<file path="config.mk">
export PLATFORM = asap7
export DESIGN_NAME = lagarto_plic_target
export DESIGN_NICKNAME = d
export VERILOG_FILES = /design/src/rtl/lagarto_plic_target.sv
export SDC_FILE = /design/constraint.sdc
export NUM_CORES = 1
export LEC_CHECK = 0
export BUFFER_PORTS_ARGS = -buffer_cell BUFx2_ASAP7_75t_R
export CORE_MARGIN = 0.5
export CORE_UTILIZATION = 55
export CORNER = BC
export CTS_CLUSTER_SIZE = 16
export DETAILED_ROUTE_END_ITERATION = 8
export PLACE_DENSITY = 0.95
export SLEW_MARGIN = 0
export SYNTH_ARGS = -nofsm -noshare
export SYNTH_HDL_FRONTEND = slang
export SYNTH_SLANG_ARGS = --single-unit
</file>
<file path="constraint.sdc">
# times in ps, capacitances in fF
create_clock -name clk_i -period 1780 [get_ports clk_i]
set_input_delay 89 -clock clk_i [delete_from_list [all_inputs] [get_ports clk_i]]
set_output_delay 89 -clock clk_i [all_outputs]
set_load 5 [all_outputs]
</file>
<file path="src/rtl/lagarto_plic_target.sv">
// Target-side PLIC core: pending/in-service tracking, priority arbitration
// against a threshold, hart notification and claim/complete handshake.
module lagarto_plic_target #(
  parameter int unsigned NUMBER_OF_INTERRUPT_SOURCES = 32,
  parameter int unsigned PRIORITY_WIDTH              = 3,
  parameter int unsigned MXLEN                       = 64
) (
  input  logic                                                  clk_i,
  input  logic                                                  rstn_i,
  input  logic [NUMBER_OF_INTERRUPT_SOURCES-1:0]                interrupt_request_i,
  input  logic [NUMBER_OF_INTERRUPT_SOURCES*PRIORITY_WIDTH-1:0] interrupt_priority_i,
  input  logic [PRIORITY_WIDTH-1:0]                             interrupt_threshold_i,
  input  logic                                                  interrupt_claim_i,
  input  logic                                                  interrupt_complete_i,
  input  logic [MXLEN-1:0]                                      interrupt_complete_id_i,
  output logic                                                  interrupt_notification_o,
  output logic [MXLEN-1:0]                                      interrupt_id_o,
  output logic [NUMBER_OF_INTERRUPT_SOURCES-1:0]                interrupt_complete_o
);

  localparam int unsigned N = NUMBER_OF_INTERRUPT_SOURCES;
  localparam int unsigned P = PRIORITY_WIDTH;

  logic [N-1:0]     pending_q;
  logic [N-1:0]     in_service_q;
  logic [P-1:0]     win_prio_c;
  logic [MXLEN-1:0] win_id_c;
  logic [N-1:0]     win_onehot_c;
  logic             eligible_c;
  logic [N-1:0]     claim_mask_c;
  logic [N-1:0]     complete_mask_c;

  // Priority arbiter: strict '>' keeps the lowest ID on ties; prio 0 never wins.
  always_comb begin
    win_prio_c   = '0;
    win_id_c     = '0;
    win_onehot_c = '0;
    for (int i = 0; i < int'(N); i++) begin
      if (pending_q[i] && (interrupt_priority_i[i*P +: P] > win_prio_c)) begin
        win_prio_c   = interrupt_priority_i[i*P +: P];
        win_id_c     = MXLEN'(i + 1);
        win_onehot_c = N'(1) << i;
      end
    end
  end

  // Eligibility against the threshold; equal priority does not qualify.
  assign eligible_c   = (win_prio_c > interrupt_threshold_i);
  assign claim_mask_c = (interrupt_claim_i && eligible_c) ? win_onehot_c : '0;

  // Decode a valid completion: in range and currently in service.
  always_comb begin
    complete_mask_c = '0;
    for (int i = 0; i < int'(N); i++) begin
      if (interrupt_complete_i && (interrupt_complete_id_i == MXLEN'(i + 1))
          && in_service_q[i]) begin
        complete_mask_c[i] = 1'b1;
      end
    end
  end

  // Pending and in-service state; a new request beats a same-cycle claim.
  always_ff @(posedge clk_i or negedge rstn_i) begin
    if (!rstn_i) begin
      pending_q    <= '0;
      in_service_q <= '0;
    end else begin
      pending_q    <= (pending_q & ~claim_mask_c) | interrupt_request_i;
      in_service_q <= (in_service_q & ~complete_mask_c) | claim_mask_c;
    end
  end

  // Registered outputs to the hart and the gateways.
  always_ff @(posedge clk_i or negedge rstn_i) begin
    if (!rstn_i) begin
      interrupt_notification_o <= 1'b0;
      interrupt_id_o           <= '0;
      interrupt_complete_o     <= '0;
    end else begin
      interrupt_notification_o <= eligible_c;
      interrupt_complete_o     <= complete_mask_c;
      if (interrupt_claim_i) begin
        interrupt_id_o <= eligible_c ? win_id_c : '0;
      end
    end
  end

endmodule

</file>
<file path="asap7_excerpts/config.mk">
# Some lines of asap7/config.mk
# The design's config.mk overrides what is set with ?=.
export DONT_USE_CELLS          = *x1p*_ASAP7* *xp*_ASAP7*
export DONT_USE_CELLS          += SDF* ICG*
export IO_PLACER_H             ?= M4
export IO_PLACER_V             ?= M5
export PLACE_DENSITY ?= 0.60
export MIN_ROUTING_LAYER       ?= M2
export MIN_CLK_ROUTING_LAYER   ?= M4
export MAX_ROUTING_LAYER       ?= M7
</file>
<file path="asap7_excerpts/tech.lef">
# Some lines of asap7/lef/asap7_tech_1x_201209.lef
LAYER M1
  TYPE ROUTING ;
  DIRECTION VERTICAL ;
  PITCH 0.036 ;
  WIDTH 0.018 ;
END M1
LAYER M2
  TYPE ROUTING ;
  DIRECTION HORIZONTAL ;
  WIDTH 0.018 ;
  PITCH 0.045 0.036 ;
END M2
LAYER M3
  TYPE ROUTING ;
  DIRECTION VERTICAL ;
  PITCH 0.036 ;
  WIDTH 0.018 ;
END M3
LAYER M4
  TYPE ROUTING ;
  DIRECTION HORIZONTAL ;
  PITCH 0.048 ;
  WIDTH 0.024 ;
END M4
LAYER M5
  TYPE ROUTING ;
  DIRECTION VERTICAL ;
  PITCH 0.048 ;
  WIDTH 0.024 ;
END M5
LAYER M6
  TYPE ROUTING ;
  DIRECTION HORIZONTAL ;
  PITCH 0.064 ;
  WIDTH 0.032 ;
END M6
LAYER M7
  TYPE ROUTING ;
  DIRECTION VERTICAL ;
  PITCH 0.064 ;
  WIDTH 0.032 ;
  TYPE ROUTING ;
  DIRECTION VERTICAL ;
END M7
# Some lines of asap7/lef/asap7sc7p5t_28_R_1x_220121a.lef
SITE asap7sc7p5t
  CLASS CORE ;
  SIZE 0.054 BY 0.270 ;
END asap7sc7p5t
</file>
<file path="asap7_excerpts/setRC.tcl">
# Some lines of asap7/setRC.tcl
# kohm/um and fF/um, for estimates until the routed wires are extracted.
set_layer_rc -layer M2 -resistance 4.62311E-02 -capacitance 1.84542E-01
set_layer_rc -layer M3 -resistance 3.63251E-02 -capacitance 1.53955E-01
set_layer_rc -layer M4 -resistance 2.03083E-02 -capacitance 1.89434E-01
set_layer_rc -layer M5 -resistance 1.93005E-02 -capacitance 1.71593E-01
set_layer_rc -layer M6 -resistance 1.18619E-02 -capacitance 1.76146E-01
set_layer_rc -layer M7 -resistance 1.25311E-02 -capacitance 1.47030E-01
set_wire_rc -signal -resistance 3.23151E-02 -capacitance 1.73323E-01
set_wire_rc -clock -resistance 5.13971E-02 -capacitance 1.44549E-01
</file>
<file path="asap7_excerpts/cells.lib">
/* An excerpt, not the whole library; the values are those that the flow read. Cells: for some kinds
   of gate, the type with the most instances after synthesis (run 1). Some cells of the worst setup
   path after layout (run 1) are included. Delay tables are given for some arcs of that path, cut to
   the rows and columns near its slews and loads. The other tables are samples, cut to their first
   index points. Units and nominal conditions, the same in each file, are given once. Other cells,
   attributes and tables are omitted. */
/* asap7/lib/NLDM/asap7sc7p5t_AO_RVT_FF_nldm_211120.lib.gz */
library (asap7sc7p5t_AO_RVT_FF_nldm_211120) {
  delay_model : table_lookup;
  capacitive_load_unit (1,ff);
  leakage_power_unit : "1pW";
  time_unit : "1ps";
  voltage_unit : "1V";
  nom_temperature : 0;
  nom_voltage : 0.77;
  operating_conditions (PVT_0P77V_0C) {
    process : 1;
    temperature : 0;
    voltage : 0.77;
  }
  lu_table_template (delay_template_7x7_x1) {
    variable_1 : input_net_transition;
    variable_2 : total_output_net_capacitance;
  }
  cell (AO21x1_ASAP7_75t_R) {
    area : 0.08748;
    leakage_power () {
      value : 82.0151;
    }
    pin (Y) {
      direction : output;
      function : "(A1 * A2) + (B)";
      max_capacitance : 46.08;
    }
    pin (A1) {
      direction : input;
      capacitance : 0.620008;
    }
    pin (A2) {
      direction : input;
      capacitance : 0.634173;
    }
    pin (B) {
      direction : input;
      capacitance : 0.634463;
    }
  }
  cell (AOI211x1_ASAP7_75t_R) {
    area : 0.17496;
    pin (Y) {
      direction : output;
      function : "(!A1 * !B * !C) + (!A2 * !B * !C)";
      max_capacitance : 46.08;
      timing () {
        related_pin : "A2";
        timing_sense : negative_unate;
        timing_type : combinational;
        cell_fall (delay_template_7x7_x1) {
          index_1 ("20, 40, 80");
          index_2 ("0.72, 1.44");
          values ( \
            "15.9487, 18.989", \
            "20.3911, 24.2984", \
            "26.3775, 31.3689" \
          );
        }
      }
    }
    pin (A1) {
      direction : input;
      capacitance : 0.91577;
    }
    pin (A2) {
      direction : input;
      capacitance : 0.997;
    }
    pin (B) {
      direction : input;
      capacitance : 0.975073;
    }
    pin (C) {
      direction : input;
      capacitance : 1.05968;
    }
  }
}
/* asap7/lib/NLDM/asap7sc7p5t_INVBUF_RVT_FF_nldm_220122.lib.gz */
library (asap7sc7p5t_INVBUF_RVT_FF_nldm_211120) {
  lu_table_template (delay_template_7x7_x1) {
    variable_1 : input_net_transition;
    variable_2 : total_output_net_capacitance;
  }
  power_lut_template (power_template_7x7_x1) {
    variable_1 : input_transition_time;
    variable_2 : total_output_net_capacitance;
  }
  cell (INVx1_ASAP7_75t_R) {
    area : 0.04374;
    leakage_power () {
      value : 32.6162;
    }
    pin (Y) {
      direction : output;
      function : "!A";
      max_capacitance : 46.08;
      internal_power () {
        related_pin : "A";
        rise_power (power_template_7x7_x1) {
          index_1 ("5, 10");
          index_2 ("0.72, 1.44");
          values ( \
            "0.156114, 0.160783", \
            "0.150311, 0.153121" \
          );
        }
      }
    }
    pin (A) {
      direction : input;
      capacitance : 0.683716;
    }
  }
  cell (INVx3_ASAP7_75t_R) {
    area : 0.0729;
    pin (Y) {
      direction : output;
      function : "!A";
      max_capacitance : 92.16;
      timing () {
        related_pin : "A";
        timing_sense : negative_unate;
        timing_type : combinational;
        cell_fall (delay_template_7x7_x1) {
          index_1 ("40, 80, 160");
          index_2 ("2.88, 5.76, 11.52");
          values ( \
            "10.3766, 14.8628, 21.7159", \
            "12.9761, 18.9832, 28.1473", \
            "15.8353, 23.78, 36.1412" \
          );
        }
      }
    }
    pin (A) {
      direction : input;
      capacitance : 1.95945;
    }
  }
}
/* asap7/lib/NLDM/asap7sc7p5t_OA_RVT_FF_nldm_211120.lib.gz */
library (asap7sc7p5t_OA_RVT_FF_nldm_211120) {
  lu_table_template (delay_template_7x7_x1) {
    variable_1 : input_net_transition;
    variable_2 : total_output_net_capacitance;
  }
  cell (OA211x2_ASAP7_75t_R) {
    area : 0.11664;
    pin (Y) {
      direction : output;
      function : "(A1 * B * C) + (A2 * B * C)";
      max_capacitance : 92.16;
      timing () {
        related_pin : "A1";
        timing_sense : positive_unate;
        timing_type : combinational;
        cell_fall (delay_template_7x7_x1) {
          index_1 ("20, 40");
          index_2 ("1.44, 2.88");
          values ( \
            "25.5373, 28.3181", \
            "29.6306, 32.4652" \
          );
        }
      }
    }
    pin (A1) {
      direction : input;
      capacitance : 0.541166;
    }
    pin (A2) {
      direction : input;
      capacitance : 0.570419;
    }
    pin (B) {
      direction : input;
      capacitance : 0.437017;
    }
    pin (C) {
      direction : input;
      capacitance : 0.447261;
    }
  }
  cell (OA21x2_ASAP7_75t_R) {
    area : 0.10206;
    leakage_power () {
      value : 118.393;
    }
    pin (Y) {
      direction : output;
      function : "(A1 * B) + (A2 * B)";
      max_capacitance : 92.16;
    }
    pin (A1) {
      direction : input;
      capacitance : 0.618357;
    }
    pin (A2) {
      direction : input;
      capacitance : 0.64849;
    }
    pin (B) {
      direction : input;
      capacitance : 0.636321;
    }
  }
}
/* asap7/lib/NLDM/asap7sc7p5t_SIMPLE_RVT_FF_nldm_211120.lib.gz */
library (asap7sc7p5t_SIMPLE_RVT_FF_nldm_250407) {
  lu_table_template (delay_template_7x7) {
    variable_1 : input_net_transition;
    variable_2 : total_output_net_capacitance;
  }
  cell (AND5x1_ASAP7_75t_R) {
    area : 0.11664;
    pin (Y) {
      direction : output;
      function : "(A * B * C * D * E)";
      max_capacitance : 368.64;
      timing () {
        related_pin : "E";
        timing_sense : positive_unate;
        timing_type : combinational;
        cell_fall (delay_template_7x7) {
          index_1 ("5, 10");
          index_2 ("5.76, 11.52, 23.04");
          values ( \
            "28.9746, 42.4572, 69.1685", \
            "30.6769, 44.174, 70.8789" \
          );
        }
      }
    }
    pin (A) {
      direction : input;
      capacitance : 0.565781;
    }
    pin (B) {
      direction : input;
      capacitance : 0.521039;
    }
    pin (C) {
      direction : input;
      capacitance : 0.519626;
    }
    pin (D) {
      direction : input;
      capacitance : 0.519304;
    }
    pin (E) {
      direction : input;
      capacitance : 0.560405;
    }
  }
  cell (NAND2x1_ASAP7_75t_R) {
    area : 0.08748;
    cell_leakage_power : 73.0228;
    leakage_power () {
      value : 73.0228;
    }
    pin (Y) {
      direction : output;
      function : "(!A) + (!B)";
      max_capacitance : 46.08;
    }
    pin (A) {
      direction : input;
      capacitance : 1.07898;
    }
    pin (B) {
      direction : input;
      capacitance : 1.08055;
    }
  }
  cell (NAND2x2_ASAP7_75t_R) {
    area : 0.1458;
    pin (Y) {
      direction : output;
      function : "(!A) + (!B)";
      max_capacitance : 92.16;
      timing () {
        related_pin : "B";
        timing_sense : negative_unate;
        timing_type : combinational;
        cell_rise (delay_template_7x7) {
          index_1 ("20, 40");
          index_2 ("2.88, 5.76");
          values ( \
            "12.9648, 17.418", \
            "17.103, 22.9483" \
          );
        }
      }
    }
    pin (A) {
      direction : input;
      capacitance : 2.09909;
    }
    pin (B) {
      direction : input;
      capacitance : 2.22176;
    }
  }
}
/* asap7/lib/NLDM/asap7sc7p5t_SEQ_RVT_FF_nldm_220123.lib */
library (asap7sc7p5t_SEQ_RVT_FF_nldm_220123) {
  lu_table_template (delay_template_7x7) {
    variable_1 : input_net_transition;
    variable_2 : total_output_net_capacitance;
  }
  power_lut_template (passive_power_template_7x1) {
    variable_1 : input_transition_time;
  }
  cell (DFFASRHQNx1_ASAP7_75t_R) {
    area : 0.37908;
    leakage_power () {
      value : 190.671;
    }
    pin (QN) {
      direction : output;
      function : "IQN";
      max_capacitance : 46.08;
      timing () {
        related_pin : "CLK";
        timing_sense : non_unate;
        timing_type : rising_edge;
        cell_rise (delay_template_7x7) {
          index_1 ("10, 20, 40");
          index_2 ("5.76, 11.52, 23.04");
          values ( \
            "57.5094, 74.0094, 104.727", \
            "60.2201, 76.7139, 107.432", \
            "64.1477, 80.6348, 111.372" \
          );
        }
      }
    }
    pin (CLK) {
      direction : input;
      capacitance : 0.503152;
      internal_power () {
        when : "(!D * !RESETN * !SETN * !QN)";
        rise_power (passive_power_template_7x1) {
          index_1 ("5, 10");
          values ( \
            "0.3345, 0.32966" \
          );
        }
      }
    }
    pin (D) {
      direction : input;
      capacitance : 0.623429;
    }
    pin (RESETN) {
      direction : input;
      capacitance : 0.802909;
    }
    pin (SETN) {
      direction : input;
      capacitance : 1.16446;
    }
    ff (IQN,IQNN) {
      clear : "!SETN";
      clocked_on : "CLK";
      next_state : "!D";
      preset : "!RESETN";
    }
  }
}
</file>
# Use of the excerpt's cells after synthesis (run 1)
[synth_cells_by_type]
columns = ["cell_type", "n", "total_area_um2"]
rows = [
  ["INVx1", 241, 10.541],
  ["DFFASRHQNx1", 103, 39.045],
  ["OA21x2", 99, 10.104],
  ["AO21x1", 80, 6.998],
  ["NAND2x1", 80, 6.998],
  ["OA211x2", 32, 3.732],
  ["AND5x1", 17, 1.983],
  ["AOI211x1", 6, 1.050],
  ["NAND2x2", 1, 0.146],
  ["INVx3", 1, 0.073],
  ["types not in the excerpt (36)", 604, 64.998],
  ["total", 1264, 145.669],
]

# Cell delays on the worst setup path of the routed design (run 1)
# With extracted wires. A load is pins plus wire; the timer also models wire resistance, so a delay can differ from the table's value at that load.
[layout_launch]
path_kind = "reg-to-reg"
launch_clk_at_ps = 49.8
[layout_arcs]
columns = ["cell_type", "pins", "edges", "input_wire_delay_ps", "input_slew_ps", "output_load_fF", "arc_delay_ps"]
rows = [
  ["DFFASRHQNx1", "CLK to QN", "rise to rise", 0.0, 23.2, 6.05, 61.5],
  ["INVx3", "A to Y", "rise to fall", 0.3, 46.5, 8.16, 17.5],
  ["NAND2x2", "B to Y", "fall to rise", 2.0, 27.0, 4.33, 16.7],
  ["AO221x1", "B1 to Y", "rise to rise", 0.2, 20.7, 5.96, 36.5],
  ["AOI211x1", "A2 to Y", "rise to fall", 0.4, 40.6, 0.89, 21.4],
  ["OR4x2", "B to Y", "fall to fall", 0.1, 24.3, 5.35, 41.3],
  ["OA211x2", "A1 to Y", "fall to fall", 0.6, 23.4, 2.43, 28.1],
  ["AO221x1", "C to Y", "fall to fall", 0.2, 13.9, 0.79, 23.2],
  ["AND5x1", "E to Y", "fall to fall", 0.1, 9.6, 4.01, 26.3],
  ["AO221x2", "C to Y", "fall to fall", 0.3, 23.7, 4.29, 35.0],
  ["OA31x2", "A3 to Y", "fall to fall", 0.2, 18.4, 3.64, 23.6],
  ["OA21x2", "A2 to Y", "fall to fall", 0.3, 15.9, 0.76, 18.9],
  ["[... 40 more ...]", "--", "--", "--", "--", "--", "--"],
  ["AO221x1", "B1 to Y", "fall to fall", 0.1, 14.4, 2.49, 26.9],
  ["AO21x2", "A2 to Y", "fall to fall", 0.3, 17.9, 2.84, 22.7],
  ["AO21x2", "A1 to Y", "fall to fall", 0.2, 11.8, 2.90, 21.8],
  ["AND3x2", "B to Y", "fall to fall", 0.4, 12.0, 1.58, 15.0],
  ["OR2x2", "B to Y", "fall to fall", 0.1, 7.4, 1.39, 16.8],
  ["AND5x1", "E to Y", "fall to fall", 0.1, 7.8, 0.99, 18.8],
  ["AO211x2", "C to Y", "fall to fall", 0.1, 8.1, 2.92, 19.3],
  ["AO22x1", "B2 to Y", "fall to fall", 0.4, 11.9, 0.60, 18.7],
  ["AO221x1", "A1 to Y", "fall to fall", 0.0, 7.5, 8.32, 40.7],
  ["OR3x2", "A to Y", "fall to fall", 1.0, 47.7, 8.12, 43.5],
  ["OR5x1", "B to Y", "fall to fall", 1.8, 30.6, 2.83, 40.9],
  ["OAI22x1", "A2 to Y", "fall to rise", 0.2, 23.1, 0.83, 12.0],
]
[layout_path_end]
arrival_ps = 1645.3
t_required_ps = 1818.8
setup_slack_ps = 173.5

==> impl_metrics.json, run 1 <==
{
  "status": "finished clean",
  "endpoint_kind": "flop",
  "rsz0062_at_grt": "false",
  "ant_nets": 0,
  "min_path_type": "flop to flop",
  "cts_buffers": 9,
  "fin_skew_ps": 5.00,
  "cts_max_level": 3,
  "synth_top_area_share": 0.268,
  "synthTopCellsByArea": "DFFASRHQNx1, INVx1, OA21x2, AO21x1, NAND2x1",
  "clock.fmax_mhz": 622,
  "syn_avg_cell_area_um2": 0.115,
  "peakVddDrop_mv": 0.926,
  "place.gp.congestion": 0.594,
  "drive_gt1_frac": 0.336,
  "diodes": 0,
  "grt_pass1_vias": 12000,
  "leakagePower_nw": 101,
  "maxSlewViolCount": 0,
  "fin_nets": 1798,
  "path_clk_slew_ps": 23,
  "cts_root_buf": "BUFx4",
  "grt_max_degree": 60,
  "maxSlewHeadroom": 0.313,
  "setup_tns_ps": 0,
  "syn_area_um2": 146,
  "setup_ws_ps": 173,
  "place_hpwl_um": 2860,
  "start_util": 0.555,
  "path_class": "flop to flop",
  "min_period_ps": 1607,
  "postRouteWirelength_um": 3380,
  "core_area_um2": 262,
  "grt_use_total": 0.133,
  "synth_seq_area_share": 0.268,
  "slowest_delay_ps": 61,
  "ios": 296,
  "synth_flop_cell": "DFFASRHQNx1",
  "finalPower_w": 0.000380,
  "crit_buf_inv": 1,
  "crit_fanout": 9,
  "hold_violations": 0,
  "worst_slew_pin_slew_ps": 220,
  "post_drt_wl_per_cell_um": 1.96,
  "die_x_um": 17.3,
  "syn_to_final_growth_pct": 17.1,
  "yosysWarnings": 1,
  "crit_slowest_cell": "DFFASRHQNx1",
  "drc": 0,
  "finalCritPeriodShare": 0.903,
  "grt-ovfl-total": 0,
  "synth_common_cells": "INVx1, DFFASRHQNx1, OA21x2",
  "dr.pass1.iters": 4,
  "path_delay_family": "compound AO/OA/AOI/OAI gates",
  "clockBufferDepth": 2,
  "netlist_instances": 1264,
  "drt_iter0_drc": 207,
  "die_y_um": 17.3,
  "synth_seq_cells": 103,
  "vias_per_cell": 7.48,
  "ys_async_sr_fraction": 1.00,
  "m2_length_um": 1090,
  "cap_violations": 0,
  "required_ps": 1819,
  "postCtsResizedCells": 0,
  "die_area_um2": 298,
  "yosysMostFrequentCell": "INVx1",
  "via_count": 12900,
  "ctsHoldBuffers": 0,
  "m4_length_um": 445,
  "cp-start-kind": "flop",
  "cts_tree": "done",
  "grt_pass1_wl_um": 5370,
  "setup_viol": 0,
  "insertion_delay_ps": 51,
  "power.density_nw_per_um2": 2230,
  "yosys.cell_types.count": 46,
  "portBuffers": 237,
  "rows": 60,
  "m3_length_um": 1690,
  "synth_top_area_cell": "DFFASRHQNx1",
  "cpMostUsedCell": "OA211x2",
  "cts.sinks": 103,
  "cts_setup_buffers": 0,
  "place_ws_ps": 152,
  "crit_arrival_ps": 1645
}
-- layout make-up --
type                    count  area (um2)
clock buffers              11        1.33
clock inverters             5        1.21
fillers                  1312        91.9
inverters                 242        10.6
multi-input cells         844        90.4
flip-flops and latches    103        39.0
well taps                 120        3.50
tie cells                 161        7.04
repair buffers            238        17.4
-- metrics by stage --
step / hold slack (ps) / util / cell area (um2) / cells
floorplan: 36.2 / - / 153 / 1423
global placement: 37.1 / 0.640 / 168 / 1708
detailed placement: 37.7 / 0.640 / 168 / 1708
CTS: 37.8 / 0.650 / 171 / 1724
global route: 38.7 / 0.650 / 171 / 1724
finish: 37.8 / 0.650 / 171 / 1724
-- worst register-to-register path: cells and delay by family (launching register included) --
kind / cells / stage delay (ps)
buffers and inverters: 1 / 18
flip-flops: 1 / 61
AO/OA/AOI/OAI: 41 / 967
AND/OR/NAND/NOR: 21 / 549
-- layer usage --
layer,vias to the layer above,global-route usage,part of all wire
M5,2,0.0369,0.046
M6,2,0,0
M4,216,0.0349,0.13
M2,6713,0.302,0.32
M3,1087,0.277,0.50
M7,-,0,0
M1,4878,-,-
-- placed cells by master, fill, tap and decap left out, drive strengths merged, types with 5 or more instances in the layout --
master	count
AND2	49
AND3	51
AND4	15
AND5	17
AO21	84
AO211	5
AO22	9
AO221	14
AO31	6
AO32	12
AOI21	26
AOI211	6
AOI22	8
BUF	249
DFFASRHQN	103
INV	244
MAJ	8
NAND2	81
NAND3	14
NOR2	45
NOR3	13
OA21	99
OA211	32
OA22	9
OA31	15
OAI21	60
OAI22	8
OR2	43
OR3	64
OR4	35
OR5	14
TIEHI	103
TIELO	58
-- path summary, 6_finish.rpt --
kind,from,endpoint,slack (ps),cells past startpoint
worst max-delay path,pending_q[0],in_service_q[1],173,63
worst min-delay path,in_service_q[29],in_service_q[29],38,1
worst max register to register,pending_q[0],in_service_q[1],173,63
worst min register to register,in_service_q[29],in_service_q[29],38,1
max in group asynchronous,rstn_i,pending_q[16],1578,2
min in group asynchronous,rstn_i,pending_q[18],69,1
-- state kept, by name (all words and copies together) (netlist names) --
name and count:
in_service_q 32, pending_q 32, interrupt_id_o 6, interrupt_complete_o 32, interrupt_notification_o 1
-- where the power goes --
group          switching, W  internal, W  leakage, nW
Clock             0.0000331    0.0000213         1.53
Combinational      0.000132     0.000109         87.1
Sequential       0.00000536    0.0000792         12.2
Total              0.000170     0.000209          101
-- cells by family (layout without fill, tap and decap cells) --
family | after synthesis | in the layout | synth area share
adder cells (fa/ha/maj) | 8 | 8 | 0.00721
other | 2 | 161 | 0.000601
flip-flops | 103 | 103 | 0.268
AND/OR/NAND/NOR | 441 | 441 | 0.292
buffers and inverters | 315 | 496 | 0.110
AO/OA/AOI/OAI | 395 | 395 | 0.322
(Power assumes the default switching activity.)
==> run 2: changes to the inputs <==
Settings changed: ABC_AREA set to 1, CORE_UTILIZATION 55 to 57.
==> run 2 against run 1 <==
The run now ends with setup timing unresolved. Clock-buffer cell count is the same. Sequential power shrank 7.8%. Flip-flop and latch count is the same. Final area grew 52%. Clock skew grew 0.41 ps.
==> impl_metrics.json, run 2 <==
{
  "grt_max_degree": 58,
  "path_class": "flop to flop",
  "cts.sinks": 103,
  "rows": 66,
  "synth_seq_cells": 103,
  "slowest_delay_ps": 59,
  "final_cell_mix": "BUFx3, INVx1, NAND2x1",
  "setup_viol": 71,
  "diodes": 0,
  "start_util": 0.577,
  "synthAdderAreaFrac": 0.00143,
  "peakVddDrop_mv": 1.10,
  "die_y_um": 19.0,
  "yosys.area_share.simple": 0.387,
  "finalCritPeriodShare": 1.34,
  "yosysMostFrequentCell": "INVx1",
  "cap_violations": 0,
  "crit_slowest_cell": "DFFASRHQNx1",
  "synth_comb_area_leader": "simple AND/OR/NAND/NOR gates",
  "crit_fanout": 8,
  "status": "complete, but fails checks",
  "cpMostUsedCell": "NAND2x1",
  "synth_common_cells": "INVx1, NAND2x1, NOR2x1",
  "drive_gt1_frac": 0.328,
  "grt.busiest_layer": "M3",
  "drc": 0,
  "reg2reg_slack_ps": -608,
  "setup_ws_ps": -608,
  "cp-endpoint": "pending_q[5]",
  "finalCoreUtilization": 0.813,
  "finalNonFillerCells": 2782,
  "violations": "setup timing",
  "synth_xor_area_frac": 0,
  "synth_compound_area_frac": 0.272,
  "grt_pass1_wl_um": 9070,
  "grt_pass1_vias": 18500,
  "yosysWarnings": 1,
  "post-place-cells": 2604,
  "drt_iter0_drc": 293,
  "seq_area_um2": 39.0,
  "path_clk_slew_ps": 24,
  "rsz0062_at_grt": "true",
  "post_drt_wl_per_cell_um": 2.31,
  "required_ps": 1819,
  "dr.pass1.iters": 5,
  "core_area_um2": 319,
  "reg2reg_to": "pending_q[5]",
  "synth_seq_area_share": 0.212,
  "ys_async_sr_fraction": 1.00,
  "fin_nets": 2844,
  "power.density_nw_per_um2": 3180,
  "hold_violations": 0,
  "cts_buffers": 9,
  "ios": 296,
  "leakagePower_nw": 174,
  "crit_start": "pending_q[0]",
  "insertion_delay_ps": 53,
  "crit_arrival_ps": 2427,
  "grt-ovfl-total": 0,
  "yosys.cell_types.count": 30,
  "fin_skew_ps": 5.41,
  "whs_ps": 39.7,
  "synth_top_area_share": 0.212,
  "postRouteWirelength_um": 6420,
  "clock.fmax_mhz": 419,
  "reg2reg_from": "pending_q[0]",
  "worst_slew_pin_slew_ps": 233,
  "maxSlewViolCount": 0,
  "fillers": 1110,
  "grt_use_total": 0.196,
  "clockBufferDepth": 2,
  "use_m3": 0.460,
  "reg_top3": "in_service_q x32, interrupt_complete_o x32, pending_q x32",
  "netlist_instances": 1771,
  "final_common_cell": "BUFx3",
  "place.gp.congestion": 0.618,
  "vias_per_cell": 7.13,
  "ant_nets": 0,
  "endpoint_kind": "flop",
  "die_area_um2": 360,
  "synthTopCellsByArea": "DFFASRHQNx1, NAND2x1, NOR2x1, OAI21x1, AOI21x1",
  "via_count": 19800,
  "syn_to_final_growth_pct": 40.8,
  "die_x_um": 19.0,
  "portBuffers": 237,
  "synth_flop_cell": "DFFASRHQNx1",
  "synth_top_area_cell": "DFFASRHQNx1",
  "min_period_ps": 2388,
  "maxSlewHeadroom": 0.273,
  "min_path_type": "flop to flop",
  "use_m2": 0.362,
  "syn_area_um2": 184,
  "syn_avg_cell_area_um2": 0.104,
  "reg2reg_depth": 139,
  "cts_max_level": 3,
  "cts_tree": "done",
  "cts_root_buf": "BUFx4",
  "ctsHoldBuffers": 0,
  "finalPower_w": 0.000822,
  "use_m4": 0.0479,
  "place_hpwl_um": 4260,
  "multi_input_area_um2": 123,
  "cp-start-kind": "flop"
}
-- run 2: cell families after synthesis --
logic type | after synthesis
compound gates | 435
fa+ha+maj | 2
other cells | 2
buf+inv | 457
flops | 103
simple gates | 772
-- run 2: critical path: cells and delay by family, from the launching register on --
family	cells	cell delay [ps]
AO/OA/AOI/OAI	64	1096
AND/OR/NAND/NOR	60	908
flip-flops	1	59
buffers and inverters	15	256
-- run 2: per-stage QoR --
| stage | worst slack (ps) | setup TNS (ps) | instance area, um2 |
|---|---|---|---|
| after detailed placement | -561 | -39001 | 240 |
| final | -608 | -42415 | 259 |
| after floorplan | -561 | -39371 | 191 |
| after global placement | -468 | -32468 | 240 |
| after CTS | -495 | -34326 | 254 |
| after global routing | -663 | -46168 | 259 |
-- run 2: layout make-up --
type / count / share of cell area
clock buffer: 11 / 0.00411
clock inverter: 5 / 0.00276
inverter: 382 / 0.0654
multi-input combinational: 1209 / 0.475
sequential: 103 / 0.151
tap: 132 / 0.0149
tie: 161 / 0.0272
timing repair buffer: 779 / 0.260
-- run 2: worst min-delay path by stage --
stage	depth (start not counted)	startpoint	slack, ps	end
2_1_floorplan	1	pending_q[31]	37	pending_q[31]
3_3_place_gp	1	pending_q[31]	38	pending_q[31]
3_5_place_dp	1	pending_q[31]	39	pending_q[31]
4_1_cts	1	pending_q[31]	39	pending_q[31]
5_1_grt	1	pending_q[31]	40	pending_q[31]
6_report	1	pending_q[31]	40	pending_q[31]
-- run 2: power breakdown --
| part | leakage [nW] | switching [W] | internal [W] | total [W] |
|---|---|---|---|---|
| clock | 1.18 | 0.0000340 | 0.0000160 | 0.0000499 |
| combinational | 160 | 0.000375 | 0.000319 | 0.000694 |
| sequential | 12.3 | 0.00000365 | 0.0000744 | 0.0000780 |
| total | 174 | 0.000413 | 0.000410 | 0.000822 |
-- run 2: routing by layer --
| metal | vias to the layer above | part of all wire | routed length, um |
|---|---|---|---|
| M4 | 446 | 0.13 | 865 |
| M3 | 2093 | 0.55 | 3540 |
| M2 | 10200 | 0.25 | 1570 |
| M5 | 6 | 0.067 | 432 |
| M6 | 2 | 0.00078 | 5 |
| M7 | - | 0.00062 | 4 |
| M1 | 7076 | - | - |
-- run 2: repair_timing --
| item | CTS | global route |
|---|---|---|
| setup buffers | 108 | 54 |
| cloned | 1 | 0 |
| endpoints found under the setup margin | 71 | 71 |
| pin swaps | 181 | 117 |
| resized for setup | 39 | 12 |
==> run 3: changes to the inputs <==
Settings changed: CORE_UTILIZATION 57 to 60.
Clock period 1780 ps to 2800 ps, I/O delays scaled along.
==> run 3 against run 2 <==
Non-clock buffer count shrank 533. The run now ends clean. First-iteration DRC count shrank 3.1%. Die area shrank 4.7%. Hold slack lost 0.52 ps. Sequential share of layout area grew 3.6 points. Utilization shrank 12 points. Final area shrank 19%. Critical path type is now primary input to flop.
==> impl_metrics.json, run 3 (synthesis results as in run 2) <==
{
  "status": "finished clean",
  "maxSlewViolCount": 0,
  "cap_violations": 0,
  "drt_iter0_drc": 284,
  "grt_pass1_wl_um": 6700,
  "leakagePower_nw": 116,
  "crit_fanout": 33,
  "place_hpwl_um": 3610,
  "vias_per_cell": 6.90,
  "die_x_um": 18.5,
  "start_util": 0.610,
  "clock.fmax_mhz": 373,
  "reg_top3": "in_service_q x32, interrupt_complete_o x32, pending_q x32",
  "slowest_delay_ps": 40,
  "diodes": 0,
  "m3_length_um": 2170,
  "grt_use_total": 0.148,
  "ios": 296,
  "path_delay_family": "compound AO/OA/AOI/OAI gates",
  "ant_nets": 0,
  "hold_violations": 0,
  "clockBufferDepth": 2,
  "final_cell_mix": "INVx1, NAND2x1, NOR2x1",
  "crit_buf_inv": 3,
  "finalCoreUtilization": 0.694,
  "required_ps": 2840,
  "rows": 64,
  "fin_nets": 2311,
  "stdcell_area_um2": 209,
  "grt_pass1_vias": 15000,
  "core_area_um2": 301,
  "finalCritPeriodShare": 0.958,
  "cp-start-kind": "primary input",
  "dr.pass1.iters": 4,
  "maxSlewHeadroom": 0.242,
  "seq_area_um2": 39.0,
  "min_path_type": "flop to flop",
  "place.gp.congestion": 0.612,
  "cpMostUsedCell": "NAND2x1",
  "m4_length_um": 562,
  "crit_slowest_cell": "OAI21x1",
  "die_area_um2": 343,
  "m2_length_um": 1270,
  "setup_tns_ps": 0,
  "drc": 0,
  "reg2reg_slack_ps": 136,
  "grt_max_degree": 59,
  "grt-ovfl-total": 0,
  "rsz0062_at_grt": "false",
  "postPlaceCellArea_um2": 206,
  "cts.sinks": 103,
  "finalPower_w": 0.000375,
  "syn_to_final_growth_pct": 13.7,
  "cts_root_buf": "BUFx4",
  "fin_skew_ps": 6.86,
  "postRouteWirelength_um": 4180,
  "fillers": 1496,
  "setup_viol": 0,
  "path_class": "primary input to flop",
  "endpoint_kind": "flop",
  "multi_input_area_um2": 121,
  "drive_gt1_frac": 0.144,
  "crit_arrival_ps": 2721,
  "insertion_delay_ps": 56,
  "post_drt_wl_per_cell_um": 1.86,
  "power.density_nw_per_um2": 1790,
  "path_clk_slew_ps": 34,
  "worst_slew_pin_slew_ps": 243,
  "cts_buffers": 9,
  "final_common_cell": "INVx1",
  "cts_max_level": 3,
  "cts_tree": "done",
  "peakVddDrop_mv": 0.586,
  "min_period_ps": 2681,
  "portBuffers": 237,
  "die_y_um": 18.5,
  "via_count": 15500
}
## run 3: report_power, final
| group | internal (W) | switching (W) |
|---|---|---|
| Combinational | 0.0000950 | 0.000193 |
| Sequential | 0.0000473 | 0.00000247 |
| Clock | 0.0000117 | 0.0000257 |
## run 3: metrics by stage
| stage | hold slack [ps] | cells | worst slack, ps |
|---|---|---|---|
| 2_1_floorplan | 36.8 | 1930 | 359 |
| 3_3_place_gp | 38.5 | 2223 | 131 |
| 3_5_place_dp | 38.4 | 2223 | 45.4 |
| 4_1_cts | 39.3 | 2239 | 91.7 |
| 5_1_grt | 40.0 | 2245 | 22.8 |
| 6_report | 39.1 | 2245 | 119 |
## run 3: what timing repair did
| item | in CTS | in global routing |
|---|---|---|
| setup buffers | 0 | 6 |
| gates resized for setup | 0 | 0 |
| hold buffers | 0 | 0 |
| endpoints found under the setup margin | 0 | 61 |
## run 3: final cells by class
| cell class | count | area share |
|---|---|---|
| Multi-Input combinational cell | 1209 | 0.580 |
| Sequential cell | 103 | 0.187 |
| Timing Repair Buffer | 246 | 0.0869 |
| Inverter | 382 | 0.0802 |
| Tie cell | 161 | 0.0337 |
| Tap cell | 128 | 0.0178 |
| Clock inverter | 7 | 0.00990 |
| Clock buffer | 9 | 0.00439 |
## run 3: path summary, 6_finish.rpt
kind                                               from                       end  cells after the start
worst max-delay path            interrupt_priority_i[1]              pending_q[6]                    130
worst min-delay path                   in_service_q[10]          in_service_q[10]                      1
worst max register to register             pending_q[0]              pending_q[6]                    130
worst min register to register         in_service_q[10]          in_service_q[10]                      1
max in group asynchronous                        rstn_i  interrupt_complete_o[15]                      2
min in group asynchronous                        rstn_i         interrupt_id_o[5]                      1
## run 3: routing by layer
layer,vias to the layer above,GRT usage,share of wire
M1,6010,-,-
M2,8022,0.326,0.30
M3,1220,0.326,0.52
M4,242,0.0278,0.13
M5,2,0.0362,0.043
M6,0,0,0
M7,-,0,0
